[src/rtl/prog_loader.sv]
// prog_loader: receives a length-prefixed, checksummed byte stream, writes the
// payload into program RAM starting at address 0, and releases the CPU from
// clear only once the checksum matches.
module prog_loader #(
    parameter int ADDR_W = 4,
    parameter int DATA_W = 8
) (
    input  logic              clk,
    input  logic              clr,
    input  logic              start,
    input  logic [DATA_W-1:0] in_data,
    input  logic              in_valid,
    output logic              in_ready,
    output logic [ADDR_W-1:0] ram_addr,
    output logic [DATA_W-1:0] ram_data,
    output logic              ram_we,
    output logic              cpu_clr,
    output logic              busy,
    output logic              done,
    output logic              err
);

    typedef enum logic [2:0] {
        S_IDLE,
        S_LEN,
        S_DATA,
        S_CSUM,
        S_RUN,
        S_ERR
    } state_t;

    // Largest legal length: the whole RAM.
    localparam int unsigned CAP = 2 ** ADDR_W;

    state_t            state_q, state_d;
    logic [ADDR_W-1:0] addr_q, addr_d;       // next payload write address
    logic [ADDR_W-1:0] len_m1_q, len_m1_d;   // N-1, so N = 2^ADDR_W fits in ADDR_W bits
    logic [DATA_W-1:0] sum_q, sum_d;         // running payload checksum
    logic              ram_we_q, ram_we_d;
    logic [ADDR_W-1:0] ram_addr_q, ram_addr_d;
    logic [DATA_W-1:0] ram_data_q, ram_data_d;
    logic              len_legal;

    // Length byte is legal when 1 <= N <= capacity.
    assign len_legal = (in_data != '0) && (32'(in_data) <= CAP);

    // Next-state, datapath updates and state-decoded outputs.
    always_comb begin
        // NOTE: every signal gets a default first so no path through the case
        // leaves one unassigned, which would otherwise infer a latch.
        state_d    = state_q;
        addr_d     = addr_q;
        len_m1_d   = len_m1_q;
        sum_d      = sum_q;
        ram_we_d   = 1'b0;
        ram_addr_d = ram_addr_q;
        ram_data_d = ram_data_q;

        in_ready = 1'b0;
        busy     = 1'b0;
        done     = 1'b0;
        err      = 1'b0;
        cpu_clr  = 1'b1;

        case (state_q)
            S_IDLE: begin
                if (start) state_d = S_LEN;
            end

            S_LEN: begin
                in_ready = 1'b1;
                busy     = 1'b1;
                addr_d   = '0;
                sum_d    = '0;
                if (in_valid) begin
                    if (len_legal) begin
                        len_m1_d = ADDR_W'(in_data - DATA_W'(1));
                        state_d  = S_DATA;
                    end else begin
                        state_d = S_ERR;
                    end
                end
            end

            S_DATA: begin
                in_ready = 1'b1;
                busy     = 1'b1;
                if (in_valid) begin
                    ram_we_d   = 1'b1;
                    ram_addr_d = addr_q;
                    ram_data_d = in_data;
                    sum_d      = sum_q + in_data;
                    // The last byte leaves the counter in place so it never wraps.
                    if (addr_q == len_m1_q) state_d = S_CSUM;
                    else                    addr_d  = addr_q + ADDR_W'(1);
                end
            end

            S_CSUM: begin
                in_ready = 1'b1;
                busy     = 1'b1;
                if (in_valid) state_d = (in_data == sum_q) ? S_RUN : S_ERR;
            end

            S_RUN: begin
                done    = 1'b1;
                cpu_clr = 1'b0;
                if (start) state_d = S_LEN;
            end

            S_ERR: begin
                err = 1'b1;
                if (start) state_d = S_LEN;
            end

            default: state_d = S_IDLE;
        endcase
    end

    // State and datapath registers; clr drops any pending write.
    always_ff @(posedge clk or posedge clr) begin
        if (clr) begin
            state_q    <= S_IDLE;
            addr_q     <= '0;
            len_m1_q   <= '0;
            sum_q      <= '0;
            ram_we_q   <= 1'b0;
            ram_addr_q <= '0;
            ram_data_q <= '0;
        end else begin
            // NOTE: non-blocking assignments so every register samples the
            // pre-edge values regardless of statement order.
            state_q    <= state_d;
            addr_q     <= addr_d;
            len_m1_q   <= len_m1_d;
            sum_q      <= sum_d;
            ram_we_q   <= ram_we_d;
            ram_addr_q <= ram_addr_d;
            ram_data_q <= ram_data_d;
        end
    end

    assign ram_we   = ram_we_q;
    assign ram_addr = ram_addr_q;
    assign ram_data = ram_data_q;

endmodule

[config.mk]
export PLATFORM = ihp-sg13g2
export DESIGN_NAME = prog_loader
export DESIGN_NICKNAME = d
export VERILOG_FILES = /design/src/rtl/prog_loader.sv
export SDC_FILE = /design/constraint.sdc
export NUM_CORES = 1
export LEC_CHECK = 0
export ABC_AREA = 1
export BUFFER_PORTS_ARGS = -buffer_cell sg13g2_buf_2
export CORE_MARGIN = 25
export CORE_UTILIZATION = 55
export CTS_CLUSTER_DIAMETER = 150
export CTS_CLUSTER_SIZE = 4
export DETAILED_ROUTE_END_ITERATION = 10
export HOLD_SLACK_MARGIN = 0.08
export PLACE_DENSITY = 0.8
export SLEW_MARGIN = 10
export SYNTH_ARGS = -nofsm -noshare
export SYNTH_HDL_FRONTEND = slang
export SYNTH_SLANG_ARGS = --single-unit
[constraint.sdc]
create_clock -name clk -period 1.7 [get_ports clk]
set_input_delay 0.255 -clock clk [delete_from_list [all_inputs] [get_ports clk]]
set_output_delay 0.255 -clock clk [all_outputs]
set_load 0.02 [all_outputs]
# Word level (Yosys, flattened, before mapping)

Index checks and enable logic that the tools add are counted.

Register bits after elaboration: 32
Input bits: 12

Add/sub/neg operators: 3
Order comparisons: 1
Equal/unequal tests: 13
Multiplexer cells: 19
Reductions and logical operators: 11

Operators with widths:

| operator                                                                | count |
|---|---|
| 3-bit 2-to-1 mux                                                        | 6 |
| 8-bit case mux with 2 select lines                                      | 1 |
| 3-bit case mux with 4 select lines                                      | 1 |
| 2-bit inequality test, second input constant                            | 5 |
| 8-bit adder                                                             | 1 |
| 8-bit == test                                                           | 1 |
| 8-bit by 5-bit <= comparator with 1-bit output, second input constant   | 1 |
| 4-bit 2-to-1 mux                                                        | 2 |
| 8-bit 2-to-1 mux                                                        | 1 |
| 4-bit case mux with 2 select lines                                      | 1 |
| 8-bit nonzero test                                                      | 1 |
| 1-bit 2-to-1 mux                                                        | 7 |
| 3-bit by 2-bit == test with 1-bit output, second input constant         | 2 |
| 3-bit == test, second input constant                                    | 2 |
| 3-bit AND reduction                                                     | 2 |
| 3-bit OR reduction                                                      | 2 |
| 5-bit AND reduction                                                     | 1 |
| 4-bit by 1-bit adder with 4-bit output, second input constant           | 1 |
| 4-bit == test                                                           | 1 |
| 2-bit AND reduction                                                     | 2 |
| 4-bit by 1-bit subtractor with 4-bit output, second input constant      | 1 |
| 3-bit by 1-bit == test with 1-bit output, second input constant         | 1 |
| 3-bit logical NOT                                                       | 1 |
| 2-bit by 1-bit inequality test with 1-bit output, second input constant | 1 |
| other kinds (2)                                                         | 2 |

# Longest topological paths before layout

Gate-level depths: netlist of the first run.

Word-level depth: 5
Gate-level depth with buffers: 16

# Least setup slack after synthesis of the first run

OpenSTA, ideal clock, no wires.

Kind: input-to-reg
Start point: in in_data[0]
End point: reg sum_q[7]
Library setup time: 117 ps
Arrival time: 1084 ps
Required time: 1583 ps
Setup slack: 499 ps
Stages: 15
Buffers on the path: 1
Path through: buf_8 nand2_2 o21ai_1 nand2_2 nand2_2 nand2_2 nand2_2 nand2_2 nand2_2 nand2_2 nand2_2 nand2_2 nand3_1 nand3_1 nand2_1

Longest elaborated chain between the ends: 3

RTL lines:

| element                            | RTL line | RTL |
|---|---|---|
| start: declaration                 | 11       | `input logic [DATA_W-1:0] in_data,` |
| 8-bit adder                        | 92       | `sum_d = sum_q + in_data;` |
| 8-bit 2-to-1 mux                   | 88       | `if (in_valid) begin` |
| 8-bit case mux with 2 select lines | 65       | `case (state_q)` |
| end signal: assignment             | 136      | `sum_q <= sum_d;` |
| end: declaration                   | 38       | `logic [DATA_W-1:0] sum_q, sum_d;` |

No other way between the ends. The select of a mux whose other input is x is not followed.
A chain may end at the register's enable or synchronous reset.

# Worst setup path after layout of the first run

Start point: reg state_q[1]
End point: reg ram_data_q[7], in the netlist ram_data[7]

Longest elaborated chain between the ends: 2

RTL lines:

| element                                  | RTL line | RTL |
|---|---|---|
| start: declaration                       | 35       | `state_t state_q, state_d;` |
| start signal: assignment                 | 133      | `state_q <= state_d;` |
| 3-bit by 2-bit == test with 1-bit output | 65       |  |
| 2-bit AND reduction (no line)            | -        |  |
| end signal: assignment                   | 139      | `ram_data_q <= ram_data_d;` |
| end: declaration                         | 41       | `logic [DATA_W-1:0] ram_data_q, ram_data_d;` |

No other way between the ends.

==> results.json, run 1 <==
{
  "drt_iter0_drc": 65,
  "status": "completed",
  "taps": 0,
  "finalSetupTns_ps": 0,
  "slew_violations": 0,
  "holdCritStartpoint": "in_data[7]",
  "grt_usage_pct": 4.93,
  "cap_violations": 0,
  "hold_depth": 2,
  "path_buf_inv": 3,
  "synth.most_common_cell": "dfrbpq_1",
  "path_cells": "inv_2 -> nor2_1 -> nand2_1 -> nor2_2 -> buf_1 -> buf_1 -> mux2_1",
  "postSynthCellCount": 198,
  "grt_max_degree": 9,
  "synthesis.nets": 210,
  "critical_path_class": "flop to flop",
  "hp-class": "primary input to flop",
  "holdPathEnd": "ram_data[7]",
  "cts_setup_buffers": 0,
  "rr_worst_depth": 7,
  "p_leak_nw": 132,
  "worstMarginPinSlew_ps": 254,
  "die_area_um2": 15700,
  "routed_wl_mm": 5.23,
  "cp-end-kind": "flop",
  "dp_hpwl_mm": 4.18,
  "cts_buffers": 9,
  "vias": 1371,
  "power.density_nw_per_um2": 692,
  "ant_nets": 0,
  "switchingPower_w": 0.000650,
  "gr-total-overflow": 0,
  "cts.htree.levels": 3,
  "cts_tree": "built",
  "reg2reg_from": "state_q[1]",
  "cpMostUsedCell": "buf_1",
  "synth_area_leaders": "dfrbpq_1 (51%), nand2_1 (6.8%), o21ai_1 (5.8%), nand2_2 (4.6%), nor2_1 (4.4%)",
  "clockPowerShare_pct": 15.1,
  "final_nets": 254,
  "io_buffer_count": 29,
  "syn_avg_cell_area_um2": 15.7,
  "clockBufferDepth": 2,
  "max_freq_mhz": 732,
  "routabilityCongestion": 0.494,
  "io_pins": 30,
  "fin_crit_sh_pct": 80.4,
  "cpPeakStageDelay_ps": 270,
  "peakVddDrop_v": 0.00660,
  "fin_crit_ps": 1370,
  "worstPathArrival_ps": 1470,
  "pwr-share-comb_pct": 26.9,
  "use_metal3_pct": 7.67,
  "crit_family": "buffers and inverters",
  "area_delta_synth_final_pct": 12.6,
  "cts.clk_slew.worst_paths_ps": 40,
  "cp.required_ps": 1800,
  "pwr-share-seq_pct": 58.0,
  "wl_per_cell_um": 21.8,
  "synth_commonest_cells": "dfrbpq_1 (32), nand2_1 (29), inv_1 (22)",
  "regToRegSetupSlack_ps": 330,
  "clock_latency_ps": 220,
  "rsz0062_at_grt": "no",
  "ctsHoldBuffers": 0,
  "n_antenna_cell": 0,
  "yosys.area.top_type_share_pct": 50.5,
  "swShare_pct": 26.9,
  "synthFlopType": "dfrbpq_1",
  "fin_cells": 240,
  "die_w_um": 125,
  "dr.pass1.iters": 4,
  "core_um2": 5340,
  "route.detailed.drc": 0,
  "setup_viol": 0,
  "initial_core_util_pct": 58.1,
  "cts_root_buffer": "buf_4",
  "use_metal4_pct": 0,
  "avgViaCountPerCell": 5.71,
  "cts_sinks": 32,
  "top_usage_layer": "Metal2",
  "die_h_um": 125,
  "skew_ps": 7.00,
  "synth_seq_area_share_pct": 50.5,
  "drv_fanout": 0,
  "synth-seq-cells": 32,
  "start_kind": "flop",
  "cts_resized": 0,
  "grt_pass1_vias": 1442,
  "cp_slowest_cell": "dfrbpq_1",
  "hold_violations": 0,
  "internal_power_w": 0.00177,
  "drive_above_1_share_pct": 24.2,
  "rows": 19,
  "yosys_warnings": 1,
  "cp_max_fo": 8,
  "grt_pass1_wl_mm": 8.42,
  "gr-usage-metal2_pct": 12.6,
  "yosys.area.top_type": "dfrbpq_1",
  "dp.cells": 231,
  "r2r-end": "ram_data[7]",
  "maxSlewHeadroom_pct": 89.9,
  "syn_area_um2": 3100,
  "antenna_found_initial": 0,
  "yosysUniqueCellTypes": 27
}
[worst max-delay path by stage]
stage,cells after the start,endpoint,slack [ps],start
3_3_place_gp,9,len_m1_q[2],300,in_data[0]
3_5_place_dp,9,len_m1_q[2],280,in_data[0]
4_1_cts,7,ram_data[7],360,state_q[1]
6_report,7,ram_data[7],330,state_q[1]
2_1_floorplan,15,sum_q[7],500,in_data[0]
5_1_grt,10,addr_q[2],230,state_q[1]
[stage by stage]
step / worst slack (ps) / util, % / power (W) / cell area, um^2 / hold WS, ps
2_1_floorplan: 499 / - / 0.00183 / 3100 / 276
3_3_place_gp: 302 / 62.9 / 0.00206 / 3360 / 291
3_5_place_dp: 283 / 62.9 / 0.00207 / 3360 / 292
5_1_grt: 231 / 65.4 / 0.00254 / 3490 / 244
6_report: 334 / 65.4 / 0.00242 / 3490 / 254
4_1_cts: 358 / 65.4 / 0.00243 / 3490 / 246
[registers in the layout (all words and copies together) (netlist names)]
signal    count
len_m1_q      4
state_q       3
addr_q        4
sum_q         8
ram_we        1
ram_addr      4
ram_data      8
[layout make-up]
cell class / count / area [um^2]
fillers: 280 / 1850
flip-flops and latches: 32 / 1570
multi-input cells: 137 / 1330
repair buffers: 38 / 330
inverters: 24 / 134
clock buffers: 9 / 131
[cell families (layout without fill, tap and decap cells)]
family / count (synthesis) / after routing / synth area share (%)
buffers and inverters: 29 / 71 / 6.61
AOI/OAI and AO/OA: 38 / 38 / 11.5
DFF: 32 / 32 / 50.5
and+or+nand+nor: 81 / 81 / 22.3
xor gates and xnor gates: 13 / 13 / 6.08
muxes: 5 / 5 / 2.98
[per-layer routing]
metal	wire (um)	share of wire (%)
Metal2	2810	54
Metal3	2330	44
Metal4	96	1.8
Metal5	0	0
[cells in the final DEF (no fill, tap or decap), types with 3 or more instances in the layout]
| cell | instances |
|---|---|
| buf_4 | 9 |
| xnor2_1 | 5 |
| buf_1 | 8 |
| nor2_2 | 3 |
| inv_1 | 22 |
| a21oi_1 | 14 |
| dfrbpq_1 | 32 |
| nor3_1 | 4 |
| nor2_1 | 19 |
| mux2_1 | 4 |
| nand2_1 | 29 |
| nand3_1 | 5 |
| nand2_2 | 13 |
| o21ai_1 | 20 |
| buf_2 | 30 |
| xor2_1 | 8 |
[power groups by stage]
stage	clock network, W	logic (W)	registers, W
after CTS	0.000370	0.000660	0.00140
final	0.000364	0.000649	0.00140
after global routing	0.000403	0.000720	0.00142
after detailed placement	0	0.000659	0.00141
after floorplan	0	0.000366	0.00146
after global placement	0	0.000652	0.00141
Note: power is estimated with default switching activity, not from simulation.
==> inputs of run 2 (changes only) <==
- ABC_AREA: 1 -> 0
- CORE_UTILIZATION: 55 -> 52
- PLACE_DENSITY: 0.8 -> 0.77
- clock period: 1.7 -> 1.1 ns (I/O delays scaled with it)
==> run 2 against run 1 <==
The run now ends with setup timing unresolved. Sequential share of layout area is 9.4 points lower. Core utilization rose by 3.3 points. Cell count is 39% higher. Critical path depth grew 2. Register-to-register slack got worse by 460 ps. Synthesized area increased by 15%. Non-clock buffer count increased by 61. Maximum frequency increased by 11%.
==> results.json, run 2 <==
{
  "cts_buffers": 9,
  "skew_ps": 5.30,
  "synthFlopType": "dfrbpq_1",
  "p_leak_nw": 154,
  "postSynthCellCount": 231,
  "die_h_um": 133,
  "route.detailed.drc": 0,
  "start_kind": "flop",
  "grt_pass1_wl_mm": 11.7,
  "dr.pass1.iters": 4,
  "grt_pass1_vias": 1922,
  "rr_worst_depth": 9,
  "synth_compound_area_share_pct": 17.3,
  "synth_area_leaders": "dfrbpq_1 (44%), o21ai_1 (9.7%), xnor2_1 (5.7%), nand2_1 (4.7%), mux2_1 (3.6%)",
  "switchingPower_w": 0.000905,
  "area_delta_synth_final_pct": 25.4,
  "drive_above_1_share_pct": 23.4,
  "final_nets": 340,
  "internal_power_w": 0.00260,
  "holdCritStartpoint": "in_data[7]",
  "cts.clk_slew.worst_paths_ps": 40,
  "gr-total-overflow": 0,
  "antenna_found_initial": 0,
  "cts_root_buffer": "buf_4",
  "swShare_pct": 25.8,
  "fin_util_pct": 68.6,
  "cp_max_fo": 6,
  "worstMarginPinSlew_ps": 300,
  "clockBufferDepth": 2,
  "synth_commonest_cells": "o21ai_1 (38), dfrbpq_1 (32), nand2_1 (23)",
  "r2r-end": "sum_q[4]",
  "yosys.area.top_type": "dfrbpq_1",
  "clockPowerShare_pct": 18.5,
  "pwr-share-seq_pct": 55.5,
  "synth_seq_area_share_pct": 44.0,
  "die_w_um": 133,
  "violations": "setup timing",
  "holdPathEnd": "ram_data[7]",
  "die_area_um2": 17600,
  "reg2reg_from": "sum_q[1]",
  "synthesis.nets": 243,
  "syn_avg_cell_area_um2": 15.4,
  "cts.htree.levels": 3,
  "cts_tree": "built",
  "ant_nets": 0,
  "layout_setup_ws_ps": -128,
  "drt_iter0_drc": 187,
  "slew_violations": 0,
  "grt_max_degree": 9,
  "rsz0062_at_grt": "yes",
  "hp-class": "primary input to flop",
  "synth-seq-cells": 32,
  "clock_latency_ps": 220,
  "syn_area_um2": 3570,
  "fin_crit_sh_pct": 112,
  "pre_cts_ws_ps": -130,
  "routabilityCongestion": 0.483,
  "critical_path_class": "flop to flop",
  "peakVddDrop_v": 0.00747,
  "synth_comb_area_leader": "simple AND/OR/NAND/NOR gates",
  "vias": 1962,
  "rows": 21,
  "synth-simple-area-share_pct": 20.1,
  "hold_violations": 0,
  "finalSetupTns_ps": -359,
  "hold_ws_ps": 246,
  "layout_commonest_cell": "buf_1",
  "synth.most_common_cell": "o21ai_1",
  "n_antenna_cell": 0,
  "drv_fanout": 0,
  "ctsHoldBuffers": 0,
  "pwr-share-comb_pct": 26.0,
  "cp-end-kind": "flop",
  "power.density_nw_per_um2": 785,
  "cts_sinks": 32,
  "dp_hpwl_mm": 5.78,
  "io_pins": 30,
  "status": "complete, but fails checks",
  "max_freq_mhz": 814,
  "regToRegSetupSlack_ps": -130,
  "layout_common_cells": "buf_1 (60), buf_2 (43), o21ai_1 (38), dfrbpq_1 (22), nand2_1 (20)",
  "cap_violations": 0,
  "grt_usage_pct": 5.82,
  "maxSlewHeadroom_pct": 88.0,
  "cp.required_ps": 1200,
  "worstPathArrival_ps": 1330,
  "yosys_warnings": 1,
  "hold_depth": 3,
  "setup_viol": 5,
  "yosysUniqueCellTypes": 33,
  "synth-xor-area-share_pct": 7.33,
  "initial_core_util_pct": 54.7,
  "avgViaCountPerCell": 5.89,
  "routed_wl_mm": 7.26,
  "synth.area.mux_share_pct": 4.12,
  "fin_crit_ps": 1230,
  "core_um2": 6520,
  "yosys.area.top_type_share_pct": 44.0,
  "wl_per_cell_um": 21.8,
  "taps": 0,
  "power.total_w": 0.00351,
  "io_buffer_count": 29
}
-- run 2: cell count changes in the layout (fill, tap and decap cells not counted), sizes merged, moves of 7 or more --
cell and delta:
o21ai +18, nor2 -7, xnor2 +9, inv -8, nand2 -18, buf +68
-- run 2: layout make-up --
type                       count  area [um^2]
multi-input combinational    170         1790
inverter                      16         88.9
sequential                    32         1590
clock buffer                  16          181
fill                         322         2040
timing repair buffer          99          827
-- run 2: layer usage --
| metal | vias up | wire length (um) | global-route usage (%) | share of wire, % |
|---|---|---|---|---|
| Metal5 | - | 11 | 0 | 0.15 |
| Metal4 | 2 | 300 | 0 | 4.1 |
| Metal3 | 54 | 3120 | 8.92 | 43 |
| Metal2 | 873 | 3830 | 15.1 | 53 |
| Metal1 | 1033 | - | - | - |
-- run 2: worst max-delay path by stage --
| stage | from | end | slack [ps] | cells past startpoint |
|---|---|---|---|---|
| floorplan | in_data[1] | sum_q[5] | -110 | 8 |
| global placement | in_data[1] | len_m1_q[1] | -100 | 7 |
| detailed placement | in_data[1] | len_m1_q[3] | -130 | 8 |
| CTS | sum_q[1] | sum_q[6] | -80 | 8 |
| global route | sum_q[0] | sum_q[5] | -210 | 8 |
| finish | sum_q[1] | sum_q[4] | -130 | 9 |
-- run 2: repair_timing --
action | in CTS | in global routing
setup buffers | 4 | 7
setup endpoints to repair | 7 | 27
resized for setup | 8 | 19
pin swaps | 7 | 19
-- run 2: worst max-delay path: stages (launching register included) --
cell and delay (ps):
dfrbpq_2 200, nor2_2 80, o21ai_1 120, a221oi_1 150
buf_2 140, buf_1 80, xnor2_1 90, o21ai_1 110
a22oi_1 100, inv_1 40
-- run 2: kinds of logic (layout without fill, tap and decap cells) --
| kind of cell | after synthesis | in the layout |
|---|---|---|
| compound gates | 62 | 62 |
| xor+xnor | 18 | 18 |
| buf+inv | 29 | 131 |
| flops | 32 | 32 |
| mux | 8 | 8 |
| simple gates | 82 | 82 |
-- run 2: metrics by stage --
stage | instance area (um^2) | instances
floorplan | 3580 | 231
global placement | 4140 | 307
detailed placement | 4140 | 307
CTS | 4380 | 327
global route | 4470 | 333
finish | 4470 | 333
-- run 2: power by group through the flow --
stage / clock network (W) / logic, W / registers, W
detailed placement: 0 / 0.000856 / 0.00195
floorplan: 0 / 0.000486 / 0.00198
CTS: 0.000667 / 0.000868 / 0.00193
global placement: 0 / 0.000840 / 0.00195
global route: 0.000726 / 0.00101 / 0.00196
finish: 0.000651 / 0.000911 / 0.00195
==> inputs of run 3 (changes only) <==
- CORE_UTILIZATION: 52 -> 55
- PLACE_DENSITY: 0.77 -> 0.78
- clock period: 1.1 -> 1.48 ns (I/O delays scaled with it)
==> run 3 against run 2 <==
The flow now finishes without violations. Core utilization decreased by 2.5 points. Critical endpoint is now sum_q[5]. Clock power decreased by 37%. Worst hold slack got worse by 24 ps. Critical path type unchanged. Via count decreased by 12%. Clock-buffer cell count decreased by 7. Critical path depth decreased by 1. Non-clock buffer count decreased by 44.
==> results.json, run 3 (same netlist as run 2, synthesis figures left out) <==
{
  "antenna_found_initial": 0,
  "hold_violations": 0,
  "critical_path_class": "flop to flop",
  "taps": 0,
  "wl_per_cell_um": 22.7,
  "grt_pass1_wl_mm": 10.4,
  "pwr-share-comb_pct": 23.7,
  "final_nets": 296,
  "cp_slowest_cell": "dfrbpq_1",
  "path_cells": "nand2_2 -> o21ai_1 -> a221oi_1 -> buf_1 -> o21ai_1 -> and3_1 -> o21ai_1 -> a21oi_1",
  "cp.required_ps": 1580,
  "io_buffer_count": 29,
  "io_pins": 30,
  "dr.pass1.iters": 4,
  "cts_resized": 0,
  "cap_violations": 0,
  "ctsHoldBuffers": 0,
  "grt_usage_pct": 5.31,
  "switchingPower_w": 0.000617,
  "die_h_um": 131,
  "cts_setup_buffers": 0,
  "vias": 1736,
  "max_freq_mhz": 770,
  "cpMostUsedCell": "o21ai_1",
  "routed_wl_mm": 6.41,
  "dp_hpwl_mm": 5.12,
  "skew_ps": 4.77,
  "cp_max_fo": 6,
  "avgViaCountPerCell": 6.16,
  "cts.clk_slew.worst_paths_ps": 40,
  "cts_root_buffer": "buf_4",
  "grt_max_degree": 9,
  "cts.htree.levels": 3,
  "route.detailed.drc": 0,
  "swShare_pct": 25.4,
  "setup_viol": 0,
  "area_delta_synth_final_pct": 11.7,
  "ant_nets": 0,
  "peakVddDrop_v": 0.00388,
  "worstMarginPinSlew_ps": 305,
  "clock_latency_ps": 220,
  "rows": 20,
  "finalSetupTns_ps": 0,
  "slew_violations": 0,
  "drive_above_1_share_pct": 15.2,
  "rsz0062_at_grt": "no",
  "fin_crit_ps": 1300,
  "cpPeakStageDelay_ps": 220,
  "power.density_nw_per_um2": 610,
  "clockBufferDepth": 2,
  "layout_common_cells": "o21ai_1 (38), dfrbpq_1 (32), buf_2 (30), buf_1 (25), nand2_1 (23)",
  "cts_buffers": 9,
  "gr-total-overflow": 0,
  "maxSlewHeadroom_pct": 87.8,
  "cts_sinks": 32,
  "worstPathArrival_ps": 1400,
  "drv_fanout": 0,
  "n_fill_cell": 318,
  "start_kind": "flop",
  "n_antenna_cell": 0,
  "die_area_um2": 17000,
  "clockPowerShare_pct": 17.0,
  "pwr-share-seq_pct": 59.3,
  "internal_power_w": 0.00181,
  "fin_crit_sh_pct": 87.8,
  "status": "completed",
  "p_leak_nw": 145,
  "grt_pass1_vias": 1691,
  "die_w_um": 131,
  "drt_iter0_drc": 136,
  "cp-end-kind": "flop",
  "layout_commonest_cell": "o21ai_1",
  "power.total_w": 0.00243,
  "hp-class": "primary input to flop",
  "cts_tree": "built",
  "routabilityCongestion": 0.465,
  "core_um2": 6020,
  "initial_core_util_pct": 59.2
}
==> run 3: stage by stage <==
stage / hold slack [ps] / setup slack [ps] / std cells / utilization (%) / instance area (um^2)
after floorplan: 270 / 212 / 231 / - / 3570
after global placement: 272 / 135 / 273 / 63.9 / 3850
after detailed placement: 276 / 115 / 273 / 63.9 / 3850
after CTS: 212 / 198 / 282 / 66.1 / 3980
after global routing: 207 / 61.5 / 282 / 66.1 / 3980
final: 222 / 181 / 282 / 66.1 / 3980
==> run 3: worst max-delay path: cells and delay by family (launching register included) <==
| kind | cells | cell delay [ps] |
|---|---|---|
| buffers and inverters | 1 | 150 |
| DFF | 1 | 220 |
| AOI/OAI and AO/OA | 5 | 550 |
| and+or+nand+nor | 2 | 260 |
==> run 3: final timing paths <==
kind | start | end | slack, ps | depth (start not counted)
worst max register to register | sum_q[0] | sum_q[5] | 180 | 8
worst max-delay path | sum_q[0] | sum_q[5] | 180 | 8
min in group asynchronous | clr | addr_q[0] | 310 | 2
worst min register to register | ram_data[4] | ram_data[4] | 280 | 2
max in group asynchronous | clr | ram_data[6] | 850 | 3
worst min-delay path | in_data[7] | ram_data[7] | 220 | 2
==> run 3: area by class of cell <==
type,count,area (um^2),share of cell area (%)
Multi-Input combinational cell,170,1740,43.7
Sequential cell,32,1570,39.4
Timing Repair Buffer,55,454,11.4
Clock buffer,9,131,3.28
Inverter,16,88.9,2.23
==> run 3: power groups by stage <==
stage	clock (W)	sequential, W	combinational, W
after global placement	0	0.00145	0.000576
after CTS	0.000423	0.00144	0.000582
after floorplan	0	0.00147	0.000361
final	0.000413	0.00144	0.000575
after global routing	0.000454	0.00145	0.000642
after detailed placement	0	0.00145	0.000580
==> run 3: routing by layer <==
metal / vias to the layer above / global-route usage [%] / wire length, um
Metal5: - / 0 / 0
Metal4: 0 / 0 / 165
Metal3: 37 / 8.02 / 2770
Metal2: 769 / 13.9 / 3480
Metal1: 930 / - / -
